==> config.mk <==
export PLATFORM = ihp-sg13g2
export DESIGN_NAME = counter
export DESIGN_NICKNAME = d
export VERILOG_FILES = /design/src/rtl/counter.sv
export SDC_FILE = /design/constraint.sdc
export NUM_CORES = 1
export LEC_CHECK = 0
export ABC_AREA = 1
export BUFFER_PORTS_ARGS = -buffer_cell sg13g2_buf_4
export CAP_MARGIN = 20
export CORE_AREA = 35 35 108 111
export CTS_CLUSTER_DIAMETER = 60
export DETAILED_ROUTE_END_ITERATION = 12
export DIE_AREA = 0 0 143 146
export PLACE_DENSITY = 0.86
export SKIP_CTS_REPAIR_TIMING = 1
export SYNTH_ARGS = -nofsm -noshare
export SYNTH_HDL_FRONTEND = slang
export SYNTH_SLANG_ARGS = --single-unit
==> constraint.sdc <==
create_clock -name clk -period 4.1 [get_ports clk]
set_input_delay 0.205 -clock clk [delete_from_list [all_inputs] [get_ports clk]]
set_output_delay 0.205 -clock clk [all_outputs]
set_load 0.005 [all_outputs]
==> src/rtl/counter.sv <==
// rtl/counter.sv - stopwatch seconds counter: clk prescaler to 1 Hz tick, packed BCD 00-59
module counter #(
  parameter int CLK_FREQ = 100000000
) (
  input  logic       clk,
  input  logic       init_regs,
  input  logic       count_enabled,
  output logic [7:0] time_reading
);

  localparam int PW = (CLK_FREQ > 1) ? $clog2(CLK_FREQ) : 1;
  localparam logic [PW-1:0] PRESC_LAST = PW'(CLK_FREQ - 1);

  logic [PW-1:0] presc_q, presc_d;
  logic [3:0]    ones_q, ones_d;
  logic [3:0]    tens_q, tens_d;
  logic          tick;

  always_comb begin
    presc_d = presc_q;
    ones_d  = ones_q;
    tens_d  = tens_q;
    tick    = count_enabled && (presc_q == PRESC_LAST);

    // Pausing holds the prescaler so a resumed run finishes the partial second.
    if (count_enabled) begin
      presc_d = tick ? '0 : presc_q + 1'b1;
    end

    if (tick) begin
      if (ones_q != 4'd9) begin
        ones_d = ones_q + 4'd1;
      end else begin
        ones_d = 4'd0;
        tens_d = (tens_q == 4'd5) ? 4'd0 : tens_q + 4'd1;
      end
    end
  end

  always_ff @(posedge clk or posedge init_regs) begin
    if (init_regs) begin
      presc_q <= '0;
      ones_q  <= 4'd0;
      tens_q  <= 4'd0;
    end else begin
      presc_q <= presc_d;
      ones_q  <= ones_d;
      tens_q  <= tens_d;
    end
  end

  assign time_reading = {tens_q, ones_q};

endmodule

==> impl_metrics.tcl, run 1 <==
set metrics [dict create \
    metal3_length_um 2180 \
    cts_tree "done" \
    ir_drop_uv 1600 \
    drive_above_1_share_pct 11.1 \
    die-area_mm2 0.0209 \
    ys_types 22 \
    yosysWarnings 1 \
    n_tap_cell 0 \
    root_buffer "buf_4" \
    netlist_instances 216 \
    pwr-share-seq_pct 70.8 \
    power.total_uw 755 \
    wl_um 5050 \
    areaGrowthSynthToFinish_pct 10.1 \
    drv_fanout 0 \
    cpPeakStageDelay_ns 0.25 \
    grt_pass1_vias 1446 \
    antenna_found_initial 0 \
    hold_viol 0 \
    crit_chain "nand2_2 -> nor2_2 -> nand3_1 -> nor3_2 -> nand4_1 -> nor3_2 -> nand3_1 -> xnor2_1" \
    core_mm2 0.00524 \
    port_buffers 10 \
    critPathArrivalTime_ns 1.65 \
    clkTransAtPathRegs_ns 0.04 \
    syn_avg_cell_area_um2 15.2 \
    p_per_area_mw_per_mm2 208 \
    start_util_pct 62.8 \
    vias 1484 \
    min_period_ns 1.55 \
    grt_max_degree 9 \
    slew_viol_final 0 \
    dieHeight_um 146 \
    critPathBufInv 0 \
    ys_seq_area_share_pct 52.1 \
    drt_iter0_markers 94 \
    clock_power_share_pct 21.6 \
    tightest_slew_ns 0.286 \
    ff2ff_path_depth 8 \
    whs_ns 0.152 \
    via_per_inst 6.08 \
    cp-end-kind "flip-flop" \
    overflow 0 \
    p_leak_uw 0.119 \
    reg2reg_slack_ns 2.55 \
    p_switching_uw 132 \
    path_delay_family "simple AND/OR/NAND/NOR gates" \
    setup_viol 0 \
    skew_ns 0.00654 \
    utilization_pct 69.2 \
    clock_latency_ns 0.22 \
    worst_ep_required_time_ns 4.20 \
    p_int_uw 623 \
    crit_type "reg2reg" \
    fill_cells 252 \
    fin_nets 244 \
    status "finished clean" \
    cts_buffer_depth 2 \
    dp.cells 230 \
    dp_hpwl_um 3860 \
    grt_usage_pct 3.50 \
    drt_pre_antenna_iters 4 \
    fin_cells 244 \
    antenna_cells 0 \
    path_depth 8 \
    grt_first_pass_wirelength_um 8370 \
    hold_class "in2reg" \
    ys_ff_latch 35 \
    drtAntennaViolNets 0 \
    cts_buffers 9 \
    hold_depth 2 \
    cp_max_fo 5 \
    pin_count 11 \
    slew_headroom_pct 88.6 \
    metal2_length_um 2650 \
    drc 0 \
    synth_area_mm2 0.00329 \
    startpoint_type "flip-flop" \
    gp_congestion 0.472 \
    max_freq_ghz 0.645 \
    cts_num_sinks 35 \
    finalSetupTns_ns 0 \
    syn-num-nets 219 \
    p_sw_share_pct 17.5 \
    p_comb_share_pct 7.7 \
    rsz0062_at_grt "false" \
    post_drt_wl_per_cell_um 20.7 \
    wl_metal4_um 209 \
    fp-row-count 19 \
    die-width_um 143 \
    slowest_stage "nand4_1" \
    maxCapViolations 0 \
    h-tree-depth 3 \
    timing.final.crit_share_pct 37.8 \
]
==> worst reg2reg max path, stage by stage, from the launching register on <==
cell and delay, ns:
dfrbpq_1 0.23, nand2_2 0.07, nor2_2 0.07, nand3_1 0.18, nor3_2 0.17, nand4_1 0.25
nor3_2 0.20, nand3_1 0.16, xnor2_1 0.12
==> per-stage QoR <==
step	worst slack [ns]	instance area (um^2)
2_1_floorplan	2.81	3290
3_3_place_gp	2.57	3470
3_5_place_dp	2.56	3470
4_1_cts	2.56	3630
5_1_grt	2.41	3630
6_report	2.55	3630
==> area by class of cell <==
class	instances	area (um^2)	share of cell area (%)
Multi-Input combinational cell	147	1390	38.4
Clock buffer	9	131	3.60
Inverter	33	180	4.95
Timing Repair Buffer	15	181	5.01
Clock inverter	5	27.2	0.751
Sequential cell	35	1710	47.3
==> state kept, by name, summed over array words and instances (netlist names) <==
signal,count
presc_q,27
tens_q,4
ones_q,4
==> final timing paths <==
check	startpoint	endpoint
min	count_enabled	presc_q[0]$_DFFE_PP0P_
min in group asynchronous	init_regs	presc_q[22]$_DFFE_PP0P_
max	presc_q[0]$_DFFE_PP0P_	presc_q[25]$_DFFE_PP0P_
max reg2reg	presc_q[0]$_DFFE_PP0P_	presc_q[25]$_DFFE_PP0P_
min reg2reg	presc_q[25]$_DFFE_PP0P_	presc_q[25]$_DFFE_PP0P_
max in group asynchronous	init_regs	presc_q[13]$_DFFE_PP0P_
==> layer usage <==
layer | up-vias | track usage (%) | part of all wire (%)
Metal5 | - | 0 | 0.22
Metal3 | 41 | 5.27 | 43
Metal4 | 2 | 0 | 4.1
Metal1 | 786 | - | -
Metal2 | 655 | 9.07 | 52
==> layout by cell type (no fill, tap or decap), drive strengths merged <==
master / synthesis / final
and3: 3 / 3
and2: 3 / 3
nand2: 37 / 37
xnor2: 13 / 13
nand4: 8 / 8
a21oi: 11 / 11
inv: 33 / 38
nand3: 18 / 18
buf: 1 / 24
nor4: 2 / 2
dfrbpq: 35 / 35
nor3: 12 / 12
xor2: 3 / 3
nor2b: 5 / 5
nor2: 19 / 19
nand2b: 1 / 1
nand3b: 2 / 2
o21ai: 10 / 10
==> synth_stat cells, drive strengths merged <==
library cell | count | share of area (%)
a21oi | 11 | 3.0
and2 | 3 | 0.83
and3 | 3 | 1.2
buf | 1 | 0.22
dfrbpq | 35 | 52
inv | 33 | 5.5
nand2 | 37 | 8.5
nand2b | 1 | 0.28
nand3 | 18 | 5.0
nand3b | 2 | 0.77
nand4 | 8 | 2.6
nor2 | 19 | 4.4
nor2b | 5 | 1.5
nor3 | 12 | 3.7
nor4 | 2 | 0.66
o21ai | 10 | 2.8
xnor2 | 13 | 5.7
xor2 | 3 | 1.3
==> power groups by stage <==
stage	Sequential, uW	Combinational, uW	Clock [uW]
floorplan	533	48.5	0
global placement	538	56.2	0
detailed placement	539	58.4	0
CTS	534	58.8	168
global route	538	65.6	183
finish	534	57.9	163
==> logic make-up after synthesis <==
| family | Yosys count | synth area share, % |
|---|---|---|
| AND/OR/NAND/NOR | 110 | 29.4 |
| flip-flops | 35 | 52.1 |
| buffers and inverters | 34 | 5.67 |
| AO/OA/AOI/OAI | 21 | 5.79 |
| XOR/XNOR | 16 | 7.05 |
Note: power is estimated with default switching activity, not from simulation.
==> inputs of run 2 (changes only) <==
CORE_AREA = 35 35 111 114   (was 35 35 108 111)
DIE_AREA = 0 0 146 149   (was 0 0 143 146)
PLACE_DENSITY = 0.8   (was 0.86)
clock period = 1.6 ns   (was 4.1 ns; I/O delays follow)
==> run 2 against run 1 <==
  * Largest power group unchanged
  * Routed wire length decreased by 0.18%
  * Sequential cell count unchanged
  * Non-clock buffer count increased by 8
  * Clock skew decreased by 0.00065 ns
==> impl_metrics.tcl, run 2 (synthesis results as in run 1) <==
set metrics [dict create \
    status "finished clean" \
    dpl_cell_area_mm2 0.00350 \
    fill_cells 316 \
    crit_type "reg2reg" \
    areaGrowthSynthToFinish_pct 11.8 \
    grt_usage_pct 3.34 \
    core_mm2 0.00573 \
    timing.final.crit_share_pct 91.6 \
    grt_first_pass_wirelength_um 8360 \
    ir_drop_uv 6120 \
    max_freq_ghz 0.683 \
    layout_setup_ws_ns 0.135 \
    antenna_found_initial 0 \
    die-width_um 146 \
    p_per_area_mw_per_mm2 523 \
    drv_fanout 0 \
    grt_util_metal4_pct 0 \
    cts_buffers 9 \
    pre_cts_ws_ns 0.152 \
    cts_buffer_depth 2 \
    clock_latency_ns 0.22 \
    via_per_inst 5.97 \
    largest_registers "presc_q (27), ones_q (4), tens_q (4)" \
    final_common_cell "inv_1" \
    port_buffers 10 \
    critPathArrivalTime_ns 1.56 \
    startpoint_type "flip-flop" \
    setup_viol 0 \
    drtAntennaViolNets 0 \
    cts_num_sinks 35 \
    gp_congestion 0.466 \
    tightest_slew_ns 0.275 \
    min_period_ns 1.46 \
    gr-usage-metal2_pct 8.02 \
    drive_above_1_share_pct 10.7 \
    slew_headroom_pct 89.0 \
    root_buffer "buf_4" \
    vias 1505 \
    slew_viol_final 0 \
    dieHeight_um 149 \
    wl_um 5040 \
    drt_pre_antenna_iters 4 \
    groute.layer.metal3.usage_pct 5.62 \
    cts_tree "done" \
    dp_hpwl_um 3850 \
    final_cell_mix "inv_1, dfrbpq_1, nand2_1" \
    rsz0062_at_grt "false" \
    fin_area_mm2 0.00368 \
    largest_reg_flops 27 \
    antenna_cells 0 \
    skew_ns 0.00589 \
    die-area_mm2 0.0218 \
    fin_nets 252 \
    hold_class "in2reg" \
    start_util_pct 57.4 \
    maxCapViolations 0 \
    grt_max_degree 9 \
    p_leak_uw 0.141 \
    pin_count 11 \
    worst_ep_required_time_ns 1.70 \
    grt_pass1_vias 1479 \
    drt_iter0_markers 58 \
    clkTransAtPathRegs_ns 0.04 \
    cp_max_fo 4 \
    post_drt_wl_per_cell_um 20.0 \
    drc 0 \
    utilization_pct 64.2 \
    power.total_uw 1930 \
    fp-row-count 20 \
    finalSetupTns_ns 0 \
    n_tap_cell 0 \
    overflow 0 \
    hold_viol 0 \
    h-tree-depth 3 \
    top_usage_layer "Metal2" \
    regMostFlops "presc_q" \
    cp-end-kind "flip-flop" \
]
## run 2: changes by cell type in the layout (fill, tap and decap cells not counted)
cell	before	now
buf_1	5	13
## run 2: layout make-up
type                            instances  area [um^2]  area share [%]
Clock buffer                            9          131            3.55
Clock inverter                          5         27.2           0.739
Inverter                               33          180            4.88
Multi-Input combinational cell        147         1390            37.8
Sequential cell                        35         1710            46.6
Timing Repair Buffer                   23          240            6.50
## run 2: path summary, 6_finish.rpt
kind	end	slack (ns)	from	cells after the start
max	presc_q[23]$_DFFE_PP0P_	0.14	presc_q[2]$_DFFE_PP0P_	10
min	presc_q[25]$_DFFE_PP0P_	0.1	count_enabled	3
max reg2reg	presc_q[23]$_DFFE_PP0P_	0.14	presc_q[2]$_DFFE_PP0P_	10
min reg2reg	presc_q[25]$_DFFE_PP0P_	0.29	presc_q[25]$_DFFE_PP0P_	1
max in group asynchronous	ones_q[1]$_DFFE_PP0P_	0.96	init_regs	4
min in group asynchronous	presc_q[4]$_DFFE_PP0P_	0.14	init_regs	2
## run 2: critical path, cell delays in order (launching register included)
cell and delay (ns):
dfrbpq_1 0.22, nand2_2 0.06, nor2b_2 0.06, nand3_1 0.17
nor3_2 0.16, nand4_1 0.24, nor3_2 0.17, buf_1 0.12
a21oi_1 0.07, nand2_1 0.04, nand2_1 0.05
## run 2: report_power, final
part	switching (uW)	internal, uW
registers	61.5	1300
logic	72.3	78.7
clock network	195	215
total	329	1600
## run 2: stage by stage
stage / std cells / hold WS, ns
after floorplan: 216 / 0.231
after global placement: 234 / 0.273
after detailed placement: 234 / 0.278
after CTS: 248 / 0.0824
after global routing: 252 / 0.107
final: 252 / 0.0969
## run 2: per-layer routing
layer   up-vias  routed length (um)
Metal1      802                   -
Metal2      673                2550
Metal3       30                2310
Metal4        0                 180
Metal5        -                   0
==> inputs of run 3 (changes only) <==
CAP_MARGIN = 10   (was 20)
REMOVE_ABC_BUFFERS = 1   (was unset)
==> run 3 against run 2 <==
  * Clock power grew 2%
  * Global-route usage shrank 0.081 points
  * Worst hold slack lost 0.0050 ns
  * Via count shrank 4.0%
  * Sequential cell count is the same
  * Routed wire length shrank 3.4%
  * First-iteration DRC count shrank 10%
  * Sequential power is essentially flat
  * Critical path depth grew 1
  * Total power grew 0.30%
  * Sequential share of layout area grew 0.16 points
  * Critical endpoint is now presc_q[22]$_DFFE_PP0P_
==> impl_metrics.tcl, run 3 (synthesis results as in run 1) <==
set metrics [dict create \
    grt_usage_pct 3.26 \
    slowest_stage "nand4_1" \
    cp_max_fo 5 \
    port_buffers 10 \
    slew_headroom_pct 89.6 \
    utilization_pct 64.0 \
    clkTransAtPathRegs_ns 0.04 \
    drt_pre_antenna_iters 4 \
    metal3_length_um 2170 \
    fin_cells 250 \
    largest_registers "presc_q (27), ones_q (4), tens_q (4)" \
    vias 1445 \
    max_freq_ghz 0.677 \
    skew_ns 0.00516 \
    pre_cts_ws_ns 0.137 \
    p_per_area_mw_per_mm2 527 \
    min_period_ns 1.48 \
    via_per_inst 5.78 \
    drv_fanout 0 \
    slew_viol_final 0 \
    rsz0062_at_grt "true" \
    die-area_mm2 0.0218 \
    fill_cells 309 \
    dp.cells 235 \
    cp-end-kind "flip-flop" \
    regMostFlops "presc_q" \
    core_mm2 0.00573 \
    fp-row-count 20 \
    worst_ep_required_time_ns 1.71 \
    overflow 0 \
    status "finished clean" \
    critPathArrivalTime_ns 1.59 \
    largest_reg_flops 27 \
    grt_pass1_vias 1414 \
    wl_um 4870 \
    grt_max_degree 9 \
    startpoint_type "flip-flop" \
    wl_metal4_um 96 \
    maxCapViolations 0 \
    final_common_cell "inv_1" \
    crit_chain "nand2_2 -> nor2_2 -> nand3_1 -> nor3_2 -> nand4_1 -> buf_1 -> nor2_2 -> nand2_1 -> nand2b_1 -> nand3_1 -> nand2_1" \
    cpPeakStageDelay_ns 0.23 \
    ir_drop_uv 4230 \
    layout_setup_ws_ns 0.123 \
    areaGrowthSynthToFinish_pct 11.5 \
    final_cell_mix "inv_1, dfrbpq_1, nand2_1" \
    n_tap_cell 0 \
    cts_buffer_depth 2 \
    h-tree-depth 3 \
    fin_nets 250 \
    tightest_slew_ns 0.260 \
    setup_viol 0 \
    drt_iter0_markers 52 \
    dieHeight_um 149 \
    timing.final.crit_share_pct 92.3 \
    crit_type "reg2reg" \
    clock_latency_ns 0.22 \
    antenna_cells 0 \
    grt_first_pass_wirelength_um 8110 \
    start_util_pct 57.4 \
    die-width_um 146 \
    cts_tree "done" \
    cts_buffers 9 \
    dp_hpwl_um 3750 \
    root_buffer "buf_4" \
    drc 0 \
    post_drt_wl_per_cell_um 19.5 \
    drtAntennaViolNets 0 \
    p_leak_uw 0.142 \
    power.total_uw 1930 \
    metal2_length_um 2600 \
    pin_count 11 \
    multi_input_comb_area_mm2 0.00139 \
    hold_class "in2reg" \
    gp_congestion 0.470 \
    hold_viol 0 \
    seq_area_mm2 0.00171 \
    hold_depth 3 \
    ff2ff_path_depth 11 \
    cts_num_sinks 35 \
    antenna_found_initial 0 \
    drive_above_1_share_pct 11.2 \
]
run 3: cell types whose count changed in the layout (fill, tap and decap cells not counted), sizes merged:
cell  before  now
buf       32   30
run 3: through the flow:
step	hold slack, ns	cell area [um^2]	TNS [ns]
after floorplan	0.159	3290	0
after global placement	0.270	3510	0
after detailed placement	0.276	3510	0
after CTS	0.0831	3660	0
after global routing	0.0908	3670	-0.108
final	0.0919	3670	0
run 3: report_power, final:
group | internal (uW) | switching, uW
logic | 79.3 | 71.3
registers | 1300 | 60.6
clock network | 215 | 203
total | 1600 | 334
run 3: area by class of cell:
class / instances / area share [%]
Sequential cell: 35 / 46.7
Multi-Input combinational cell: 147 / 37.9
Timing Repair Buffer: 21 / 6.18
Inverter: 33 / 4.89
Clock buffer: 9 / 3.56
Clock inverter: 5 / 0.741
run 3: worst max-delay path, delay by kind of cell, from the launching register on:
kind                   cells  cell delay (ns)
flip-flops                 1             0.22
AND/OR/NAND/NOR           10             1.03
buffers and inverters      1             0.12
run 3: path summary, 6_finish.rpt:
| check | start | to | slack (ns) |
|---|---|---|---|
| min in group asynchronous | init_regs | presc_q[19]$_DFFE_PP0P_ | 0.16 |
| worst max register to register | presc_q[0]$_DFFE_PP0P_ | presc_q[22]$_DFFE_PP0P_ | 0.12 |
| worst max-delay path | presc_q[0]$_DFFE_PP0P_ | presc_q[22]$_DFFE_PP0P_ | 0.12 |
| max in group asynchronous | init_regs | presc_q[25]$_DFFE_PP0P_ | 1.01 |
| worst min-delay path | count_enabled | presc_q[10]$_DFFE_PP0P_ | 0.09 |
| worst min register to register | presc_q[25]$_DFFE_PP0P_ | presc_q[25]$_DFFE_PP0P_ | 0.29 |
run 3: routing by layer:
metal,global-route usage (%),up-vias,part of all wire [%]
Metal5,0,-,0
Metal4,0,0,2.0
Metal3,5.27,13,45
Metal2,8.10,637,53
Metal1,-,795,-
